File: src/rtl/vec_cache_dirty_flush.sv
`default_nettype none
// ============================================================================
// vec_cache_dirty_flush : walks the dirty array, writes back and cleans lines
// Revision: 1.0
// ============================================================================
module vec_cache_dirty_flush #(
   parameter int INDEX_WIDTH = 6,
   parameter int WAY_NUM     = 8
) (
   input  logic                        clk,
   input  logic                        rst_n,
   input  logic                        flush_req,
   output logic                        flush_busy,
   output logic                        flush_done,
   input  logic [WAY_NUM-1:0]          tag_dirty [2**INDEX_WIDTH],
   output logic                        wb_req_vld,
   input  logic                        wb_req_rdy,
   output logic [INDEX_WIDTH-1:0]      wb_req_idx,
   output logic [WAY_NUM-1:0]          wb_req_way_oh,
   input  logic                        wb_ack_vld,
   output logic                        dirty_clean,
   output logic [2**INDEX_WIDTH-1:0]   clean_idx_oh,
   output logic [WAY_NUM-1:0]          clean_way_oh
);

   localparam int                        c_set_num  = 2**INDEX_WIDTH;
   localparam logic [INDEX_WIDTH-1:0]    c_last_idx = '1;
   localparam logic [INDEX_WIDTH-1:0]    c_idx_one  = {{(INDEX_WIDTH-1){1'b0}}, 1'b1};
   localparam logic [WAY_NUM-1:0]        c_way_one  = {{(WAY_NUM-1){1'b0}}, 1'b1};
   localparam logic [c_set_num-1:0]      c_set_one  = {{(c_set_num-1){1'b0}}, 1'b1};

   typedef enum logic [2:0] {
      ST_IDLE     = 3'd0,
      ST_SCAN     = 3'd1,
      ST_REQ      = 3'd2,
      ST_WAIT_ACK = 3'd3,
      ST_CLEAN    = 3'd4,
      ST_DONE     = 3'd5
   } state_t;

   state_t                    r_state;
   logic [INDEX_WIDTH-1:0]    r_idx;
   logic [WAY_NUM-1:0]        r_way_oh;
   logic [WAY_NUM-1:0]        w_set_dirty;
   logic [WAY_NUM-1:0]        w_lowest_oh;

   // Two's-complement trick isolates the lowest dirty way of the current set.
   assign w_set_dirty = tag_dirty[r_idx];
   assign w_lowest_oh = w_set_dirty & (~w_set_dirty + c_way_one);

   always_ff @(posedge clk or negedge rst_n) begin
      if (!rst_n) begin
         r_state       <= ST_IDLE;
         r_idx         <= '0;
         r_way_oh      <= '0;
         flush_busy    <= 1'b0;
         flush_done    <= 1'b0;
         wb_req_vld    <= 1'b0;
         wb_req_idx    <= '0;
         wb_req_way_oh <= '0;
         dirty_clean   <= 1'b0;
         clean_idx_oh  <= '0;
         clean_way_oh  <= '0;
      end else begin
         flush_done   <= 1'b0;
         dirty_clean  <= 1'b0;
         clean_idx_oh <= '0;
         clean_way_oh <= '0;
         case (r_state)
            ST_IDLE: begin
               if (flush_req) begin
                  r_state    <= ST_SCAN;
                  r_idx      <= '0;
                  flush_busy <= 1'b1;
               end
            end
            ST_SCAN: begin
               if (|w_set_dirty) begin
                  r_state       <= ST_REQ;
                  r_way_oh      <= w_lowest_oh;
                  wb_req_vld    <= 1'b1;
                  wb_req_idx    <= r_idx;
                  wb_req_way_oh <= w_lowest_oh;
               end else if (r_idx == c_last_idx) begin
                  r_state    <= ST_DONE;
                  flush_done <= 1'b1;
               end else begin
                  r_idx <= r_idx + c_idx_one;
               end
            end
            ST_REQ: begin
               if (wb_req_rdy) begin
                  r_state       <= ST_WAIT_ACK;
                  wb_req_vld    <= 1'b0;
                  wb_req_idx    <= '0;
                  wb_req_way_oh <= '0;
               end
            end
            ST_WAIT_ACK: begin
               if (wb_ack_vld) begin
                  r_state      <= ST_CLEAN;
                  dirty_clean  <= 1'b1;
                  clean_idx_oh <= c_set_one << r_idx;
                  clean_way_oh <= r_way_oh;
               end
            end
            // Rescan the same set: the clean lands in the array at this edge.
            ST_CLEAN: begin
               r_state <= ST_SCAN;
            end
            ST_DONE: begin
               r_state    <= ST_IDLE;
               flush_busy <= 1'b0;
            end
            default: begin
               r_state    <= ST_IDLE;
               flush_busy <= 1'b0;
            end
         endcase
      end
   end

endmodule
`default_nettype wire
File: config.mk
export PLATFORM = asap7
export DESIGN_NAME = vec_cache_dirty_flush
export DESIGN_NICKNAME = d
export VERILOG_FILES = /design/src/rtl/vec_cache_dirty_flush.sv
export SDC_FILE = /design/constraint.sdc
export NUM_CORES = 1
export LEC_CHECK = 0
export ABC_AREA = 1
export BUFFER_PORTS_ARGS = -buffer_cell BUFx2_ASAP7_75t_R
export CAP_MARGIN = 25
export CORE_MARGIN = 1.2
export CORE_UTILIZATION = 45
export CORNER = BC
export CTS_CLUSTER_DIAMETER = 20
export DETAILED_ROUTE_END_ITERATION = 6
export PLACE_DENSITY = 0.73
export SYNTH_ARGS = -nofsm -noshare
export SYNTH_HDL_FRONTEND = slang
export SYNTH_SLANG_ARGS = --single-unit
File: constraint.sdc
# times in ps, capacitances in fF
create_clock -name clk -period 290 [get_ports clk]
set_input_delay 0 -clock clk [delete_from_list [all_inputs] [get_ports clk]]
set_output_delay 0 -clock clk [all_outputs]
set_load 0.5 [all_outputs]
Word level (Yosys, flattened, before mapping) --
Cells that the tools add are included.
Word-level totals: word-level logic and storage cells 74, output and inout bits 90, register bits 107, input port bits 517
Cells by class: $add $sub $neg 2, order comparisons 1, multiplexer cells 33, equality and inequality tests 12, bitwise operators 4, shifts and indexed selects 1, reduce and logical (&&, ||, !) cells 10
Operators with widths (count):
- 64-bit two-way mux | 2
- 1-bit by 6-bit left shift with 64-bit output, first input constant | 1
- 8-bit binary-select mux with 6-bit select | 1
- 8-bit two-way mux | 6
- 6-bit two-way mux | 5
- 6-bit case mux with 2 select lines | 2
- 8-bit case mux with 2 select lines | 1
- 3-bit two-way mux | 5
- 3-bit case mux with 5 select lines | 1
- 2-bit inequality test, second input constant | 6
- 8-bit by 1-bit adder with 8-bit output, second input constant | 1
- 8-bit AND | 1
- 1-bit two-way mux | 8
- 8-bit NOT | 1
- 4-bit AND reduction | 2
- 8-bit OR reduction | 1
- 7-bit >= comparator, second input constant | 1
- 6-bit NOT with 7-bit output | 1
- 6-bit by 1-bit adder with 6-bit output, second input constant | 1
- 3-bit by 2-bit equality test with 1-bit output, second input constant | 2
- 6-bit equality test, second input constant | 1
- 1-bit case mux with 2 select lines | 2
- 2-bit AND reduction | 2
- 2-bit nonzero test | 2
- 7 further kinds | 7

Longest topological paths before layout --
Gate-level depths: netlist (run 1).
depth after elaboration 9, mapped depth 18, gate-level depth less buffers 16

Worst setup path after synthesis (run 1) --
No wires, ideal clock.
path kind reg2reg, start reg r_idx[0], end reg wb_req_idx[0], data required time 274.7 ps, clock period less this slack 323.8 ps, data arrival time 308.5 ps, path slack -33.8 ps, library setup time 15.3 ps, stages on the path, launching flop included 17, buffers on the path 3, cell sequence DFFASRHQNx1 -> INVx3 -> NOR2x2 -> BUFx3 -> BUFx4f -> AOI22x1 -> AOI21x1 -> OAI21x1 -> AOI21x1 -> NAND2x1 -> NAND2x2 -> NOR2x2 -> NAND2x2 -> OAI21x1 -> NAND2x2 -> BUFx6f -> OAI21x1
Between the ends: word-level cells in the longest chain between the ends 7, elaborated cells between the ends (all ways) 9, those cells by class eq/ne (1); mux (5); bitwise (1); reduce/logical (2)
RTL lines:
- start, declared | RTL line 42 | logic [INDEX_WIDTH-1:0] r_idx;
- start signal, assigned | RTL line 88 | r_idx <= r_idx + c_idx_one;
- 6-bit NOT with 7-bit output (not written as such) | RTL line 48 | assign w_set_dirty = tag_dirty[r_idx];
- 8-bit binary-select mux with 6-bit select | RTL line 48
- 8-bit two-way mux (not written as such) (2 in series) | RTL line 48
- 8-bit OR reduction | RTL line 78 | if (|w_set_dirty) begin
- 2-bit inequality test (no line)
- 3-bit AND reduction (no line)
- end signal, assigned | RTL line 82 | wb_req_idx <= r_idx;
- end, declared | RTL line 18 | output logic [INDEX_WIDTH-1:0] wb_req_idx,
Several ways; a longest one is shown, not always the timed one. The select of a mux whose other input is x is not followed. A chain may end at the register's enable or synchronous reset.

Worst setup path after layout (run 1) --
start reg r_idx[0], end reg wb_req_idx[1]
Between the ends: word-level cells in the longest chain between the ends 7
RTL lines (RTL line):
- 6-bit NOT with 7-bit output (not written as such) | 48
- 8-bit binary-select mux with 6-bit select | 48
- 8-bit two-way mux (not written as such) (2 in series) | 48
- 8-bit OR reduction | 78
- 2-bit inequality test (no line)
- 3-bit AND reduction (no line)
Every way passes these cells. The select of a mux whose other input is x is not followed.

==> run summary, run 1 <==
share of the synthesized area in the top cell type: 0.2094
Area after DPL: 282.6 um^2
Final Util: 0.5942
CP arrival: 366 ps
commonest non-fill, non-tap cell in the layout: BUFx2
Distinct cells, synth: 33
YS warnings: 1
Num CTS Buffers: 9
startpoint class of the critical path: register
DRC Markers: 0
setup violators final: 33
fin crit share: 1.164
Pleak: 183.0 nW
num rows: 82
Layout area overhead: 30.46%
Setup WS pre-CTS: -30.75 ps
min Tclk post-route: 337.6 ps
Power per Cell Area: 13,570 nW/um^2
cell count after synthesis: 2,041
f_max: 2962 MHz
Least-Margin Pin Slew: 125.0 ps
Die ar.: 611.4 um^2
worst-path fanout max: 30
PnR worst setup slack: -47.64 ps
setup TNS: -1435 ps
ant diodes: 0
design area: 292.7 um^2
Final Hold Fails: 0
routed length per instance: 2.561 um
VDD IR max: 5.031 mV
#FFs+latches synth: 107
wire length on M2: 2382 um
CP Class: register to register
adder-cell share of the synthesized area: 0
largest family of logic cells by synthesized area: simple AND/OR/NAND/NOR gates
die height: 24.73 um
GRT Total Usage: 0.1470
status: finished, violations left
Core ar.: 492.6 um^2
CP Capture Type: register
grt total ovfl: 0
mapped cell area: 224.3 um^2
Die Span X: 24.73 um
Post-Place Cells: 2,930
M4 WL post-DR: 1172 um
Post-Layout Cell Count: 2,987
largest net degree at the start of global routing: 51
H-tree level count: 3
CTS root buffer: BUFx8
Synth Area per Inst: 0.1099 um^2
starting density of the core: 0.4554
HP Class: primary input to asynchronous set/reset pin
Levels on crit path: 16
Layout Skew: 4.316 ps
Crit path largest cell delay: 52 ps
vias: 21,510
r2r worst-path depth: 16
Max Cap Viol: 0
Final nets: 3,335
clock latency on the worst-skew pair: 44 ps
ANT nets after route: 0
Worst path top cell family by delay: simple AND/OR/NAND/NOR gates
Avg Vias per Cell: 7.202
relative slew slack: 0.6094
port buffer count: 606
WL M3: 3606 um
post-synthesis compound-gate area fraction: 0.3450
Simple-Gate Fraction of Synth Area: 0.3476
CTS tree: done
total clock sinks: 107
first-pass GRT wire length: 11,300 um
Post-DP HPWL: 6361 um
fraction of registers with async set or reset after synthesis: 1.000
CP max-delay cell: DFFASRHQNx1
clock-pin slew on the worst setup and hold paths: 16 ps
top post-synthesis cells by area: NAND2x1 (21%), DFFASRHQNx1 (18%), AOI21x1 (17%)
dominant cell type by area after synthesis: NAND2x1
post-synthesis xor/xnor area fraction: 0.0007149
Ports: 607
Worst EP required: 318 ps
vias in the first global route: 20,420
DR iter-0 viols: 182
First-pass DRT Iterations: 4
deepest clock path buffer count: 2
RSZ-0062 raised after global routing: yes
share of post-route cells with drive strength above 1: 0.3475
max-slew violations: 0
dominant synthesized flop cell: DFFASRHQNx1
CP Cell Sequence: BUFx6f > INVx8 > BUFx12f > NAND2x1 > AOI21x1 > OAI21x1 > AOI21x1 > INVx1 > AOI21x1 > NAND2x1 > NAND2x1 > NOR2x1 > NAND2x2 > OAI21x1 > NAND2x2 > OAI21x1
Buf/Inv on CP: 4
register area share after synthesis: 0.1808
overall routed net length: 7649 um
GPL Wtd Cong: 0.6193
most frequent cells in the layout: BUFx2 (619), NAND2x1 (503), AOI21x1 (322)
violated checks: setup timing
## tightest hold or removal path, cell delays in order
cell and delay, ps:
BUFx2 10, BUFx2 11, BUFx2 16, BUFx6f 28
## sequential cells by signal, indices dropped and copies added, names as in the netlist
register,count
wb_req_idx,6
dirty_clean,1
wb_req_vld,1
wb_req_way_oh,8
clean_way_oh,8
flush_busy,1
r_state,3
clean_idx_oh,64
r_way_oh,8
r_idx,6
flush_done,1
## routing by layer
layer  vias to the layer above  global-route usage
M4                         378             0.07194
M5                           2             0.05289
M2                       11240              0.3012
M1                        8058                   -
M3                        1833              0.2942
M6                           0                   0
M7                           -                   0
## report_power, final
part / switching (mW) / internal (mW) / leakage, nW
Clock: 0.202 / 0.175 / 1.99
Sequential: 0.0399 / 0.403 / 10.8
Combinational: 1.85 / 1.30 / 170
Total: 2.10 / 1.87 / 183
## cells in the mapped netlist, types with 3 or more instances
cell type,count
NAND2x1,537
INVx1,255
AO21x1,6
BUFx12f,4
AND5x1,56
AND3x1,17
OAI22x1,24
AOI22x1,15
NAND2x2,8
BUFx4,3
BUFx5,17
OAI21x1,283
OR3x1,3
NOR2x2,4
DFFASRHQNx1,107
BUFx3,46
NOR2x1,123
OA21x2,6
AOI21x1,322
NOR3x1,4
BUFx6f,20
BUFx2,64
AND2x2,75
NAND3x1,14
AND4x1,5
BUFx4f,16
## cell type report
cell class	count	area (um^2)
fillers	2604	199.9
multi-input cells	1506	157.7
repair buffers	829	70.47
flip-flops and latches	107	40.56
inverters	258	11.75
well taps	164	4.782
tie cells	107	4.680
clock buffers	11	1.823
clock inverters	5	0.9477
## stage by stage
step	hold slack, ps	power [mW]
4_1_cts	2.152	3.911
3_3_place_gp	19.99	3.375
2_1_floorplan	-16.90	2.801
5_1_grt	1.985	4.112
6_report	0.5841	3.972
3_5_place_dp	19.63	3.405
## cells by family (layout without fill, tap and decap cells)
kind of cell           count (synthesis)  in the layout
AO/OA/AOI/OAI                        656            656
other                                  1            107
XOR/XNOR                               1              1
AND/OR/NAND/NOR                      848            849
flip-flops                           107            107
buffers and inverters                428           1103
## worst paths after layout
check | start | end | slack [ps]
min in group clk | wb_req_rdy | r_state[1] | 8
max in group asynchronous | rst_n | clean_idx_oh[35] | 251
min reg2reg | r_way_oh[4] | r_way_oh[4] | 38
max reg2reg | r_idx[0] | wb_req_idx[1] | -48
min | rst_n | wb_req_idx[3] | 0.6
max | r_idx[0] | wb_req_idx[1] | -48
## timing repair
item,4_1_cts,5_1_grt
setup buffers,17,4
hold buffers,11,0
resized for setup,35,21
cloned,7,2
pin swaps,3,30
setup endpoints to repair,33,33
endpoints found under the hold margin,36,0
(Power assumes the default switching activity.)
==> run 2: changes to the inputs <==
--- a/config.mk
+++ b/config.mk
@@ -6,14 +6,14 @@
 export NUM_CORES = 1
 export LEC_CHECK = 0
 export ABC_AREA = 1
-export BUFFER_PORTS_ARGS = -buffer_cell BUFx2_ASAP7_75t_R
 export CAP_MARGIN = 25
 export CORE_MARGIN = 1.2
 export CORE_UTILIZATION = 45
 export CORNER = BC
 export CTS_CLUSTER_DIAMETER = 20
 export DETAILED_ROUTE_END_ITERATION = 6
-export PLACE_DENSITY = 0.73
+export DONT_BUFFER_PORTS = 1
+export PLACE_DENSITY = 0.61
 export SYNTH_ARGS = -nofsm -noshare
 export SYNTH_HDL_FRONTEND = slang
 export SYNTH_SLANG_ARGS = --single-unit
==> constraint.sdc (replaced) <==
# times in ps, capacitances in fF
create_clock -name clk -period 270 [get_ports clk]
set_input_delay 0 -clock clk [delete_from_list [all_inputs] [get_ports clk]]
set_output_delay 0 -clock clk [all_outputs]
set_load 0.5 [all_outputs]
==> run 2 against run 1 <==
Net effect:
- the flow still finishes with violations (setup timing)
- global-route usage is 0.85 points lower
- non-clock buffer count is 563 lower
- wire length is 4.2% lower
- final cell count is 19% lower
- worst setup slack worse by 19 ps
- clock skew is 1.3 ps lower
- critical path type unchanged
- largest power group unchanged
==> run summary, run 2 (synthesis gave the netlist of run 1 again) <==
overall routed net length: 7325 um (-4.2%)
min Tclk post-route: 336.8 ps (-0.8494 ps)
HP Class: primary input to asynchronous set/reset pin
Least-Margin Pin Slew: 194.8 ps (+69.79 ps)
CP max-delay cell: DFFASRHQNx1
FF-to-FF setup slack: -67 ps (-19 ps)
Final nets: 2,771 (-17%)
status: finished, violations left
GPL Wtd Cong: 0.6300 (+1.7%)
filler cell count: 2,711 (+4.1%)
Crit path largest cell delay: 47 ps (-5 ps)
Biggest register: clean_idx_oh
Die Span X: 24.73 um (unchanged)
vias: 18,980 (-12%)
wire length on M2: 2455 um (+3.1%)
Final Util: 0.5154 (-0.07874)
Layout area overhead: 13.17%
violated checks: setup timing
Die ar.: 611.4 um^2 (unchanged)
num rows: 82 (unchanged)
CP Capture Type: register
CP arrival: 366 ps (about the same)
port buffer count: 0 (-100%)
M4 WL post-DR: 907 um (-23%)
H-tree level count: 3 (unchanged)
Setup WS pre-CTS: -60.28 ps (-29.52 ps)
clock latency on the worst-skew pair: 43 ps (about the same)
ANT nets after route: 0 (unchanged)
max-slew violations: 0 (unchanged)
most used cell, CP: BUFx6f
Ports: 607 (unchanged)
ant diodes: 0 (unchanged)
Max Cap Viol: 0 (unchanged)
vias in the first global route: 17,600 (-14%)
DRC Markers: 0 (unchanged)
die height: 24.73 um (unchanged)
fin crit share: 1.247 (+0.08310)
Worst EP required: 299 ps (-20 ps)
VDD IR max: 5.323 mV (+5.8%)
setup TNS: -2004 ps (-569.8 ps)
CP Class: register to register
largest net degree at the start of global routing: 107 (+110%)
RSZ-0062 raised after global routing: yes
grt total ovfl: 0 (unchanged)
commonest non-fill, non-tap cell in the layout: NAND2x1
setup violators final: 33 (unchanged)
Post-DP HPWL: 6083 um (-4.4%)
PnR worst setup slack: -66.79 ps (-19.15 ps)
most frequent cells in the layout: NAND2x1 (507), AOI21x1 (322), OAI21x1 (283)
CP startpoint: r_idx[0]
total clock sinks: 107 (unchanged)
Core ar.: 492.6 um^2 (unchanged)
Buf/Inv on CP: 6 (+2)
Max Used Layer: M5
R2R Path Start: r_idx[0]
clock-pin slew on the worst setup and hold paths: 17 ps (about the same)
relative slew slack: 0.3913 (-0.2181)
startpoint class of the critical path: register
DR iter-0 viols: 259 (+42%)
WL M3: 3346 um (-7.2%)
starting density of the core: 0.4554 (unchanged)
CTS tree: done
Num CTS Buffers: 9 (unchanged)
Largest register FFs: 64 (unchanged)
Pleak: 163.4 nW (-11%)
first-pass GRT wire length: 10,490 um (-7.2%)
f_max: 2969 MHz (+0.25%)
worst-path fanout max: 9 (-70%)
Power per Cell Area: 16,190 nW/um^2 (+19%)
routed length per instance: 3.023 um (+18%)
CTS root buffer: BUFx8
Avg Vias per Cell: 7.835 (+8.8%)
GRT Total Usage: 0.1385 (-0.008536)
Layout Skew: 3.018 ps (-1.298 ps)
share of post-route cells with drive strength above 1: 0.1837 (-0.1638)
deepest clock path buffer count: 2 (unchanged)
First-pass DRT Iterations: 4 (unchanged)
Worst path top cell family by delay: buffers and inverters
Final Hold Fails: 0 (unchanged)
CP Cell Sequence: BUFx6f > BUFx6f > BUFx3 > AND2x4 > BUFx6f > NAND2x1 > NAND2x1 > OAI21x1 > AOI21x1 > OAI21x1 > AOI21x1 > NOR2x1 > NAND2x1 > NOR2x1 > AOI21x1 > BUFx6f > BUFx12f > NOR2x2 > OAI21x1
[run 2: cell count changes in the layout (fill, tap and decap cells not counted), sizes merged]
cell     delta
INV         +4
BUF       -564
CKINVDC     -3
NAND2       -1
[run 2: stage by stage]
step	total power, mW	area [um^2]	cells	hold slack, ps
after detailed placement	3.431	241.0	2349	-8.973
final	4.112	253.9	2423	1.582
after global routing	4.257	253.9	2423	0.7699
after CTS	3.983	250.4	2408	0.2102
after global placement	3.410	241.0	2349	-8.684
after floorplan	3.009	230.1	2147	-16.90
[run 2: what timing repair did]
action,CTS,global route
endpoints found under the setup margin,33,33
pin swaps,12,32
cloned,4,6
hold buffers,18,0
setup buffers,21,11
hold endpoints to repair,129,0
[run 2: final cells by class]
type / count / area, um^2 / share of cell area
multi-input cells: 1505 / 157.4 / 0.6199
clock buffers: 10 / 1.750 / 0.006891
flip-flops and latches: 107 / 40.56 / 0.1598
tie cells: 107 / 4.680 / 0.01843
repair buffers: 266 / 32.62 / 0.1285
clock inverters: 6 / 0.5686 / 0.002240
well taps: 164 / 4.782 / 0.01884
inverters: 258 / 11.53 / 0.04543
[run 2: power by group]
group          leakage [nW]  switching [mW]  total [mW]  internal [mW]
combinational           151            1.92        3.23           1.31
sequential             10.8          0.0421       0.475          0.433
clock                  1.96           0.219       0.403          0.184
total                   163            2.18        4.11           1.93
[run 2: final timing paths]
check                                   endpoint  depth (start not counted)
worst max register to register          r_idx[5]                         19
min in group clk                     dirty_clean                          4
worst min-delay path            clean_idx_oh[12]                          5
worst min register to register     wb_req_idx[2]                          1
worst max-delay path                    r_idx[5]                         19
max in group asynchronous       clean_idx_oh[22]                          5
[run 2: metal layers]
| layer | vias to the layer above | global-route usage |
|---|---|---|
| M1 | 6929 | - |
| M2 | 10110 | 0.2879 |
| M3 | 1539 | 0.2681 |
| M4 | 410 | 0.05769 |
| M5 | 0 | 0.06770 |
| M6 | 0 | 0 |
| M7 | - | 0 |
[run 2: tightest hold or removal path: stages]
cell and delay, ps:
BUFx2 10, BUFx2 11, BUFx2 12, BUFx8 16, BUFx2 16
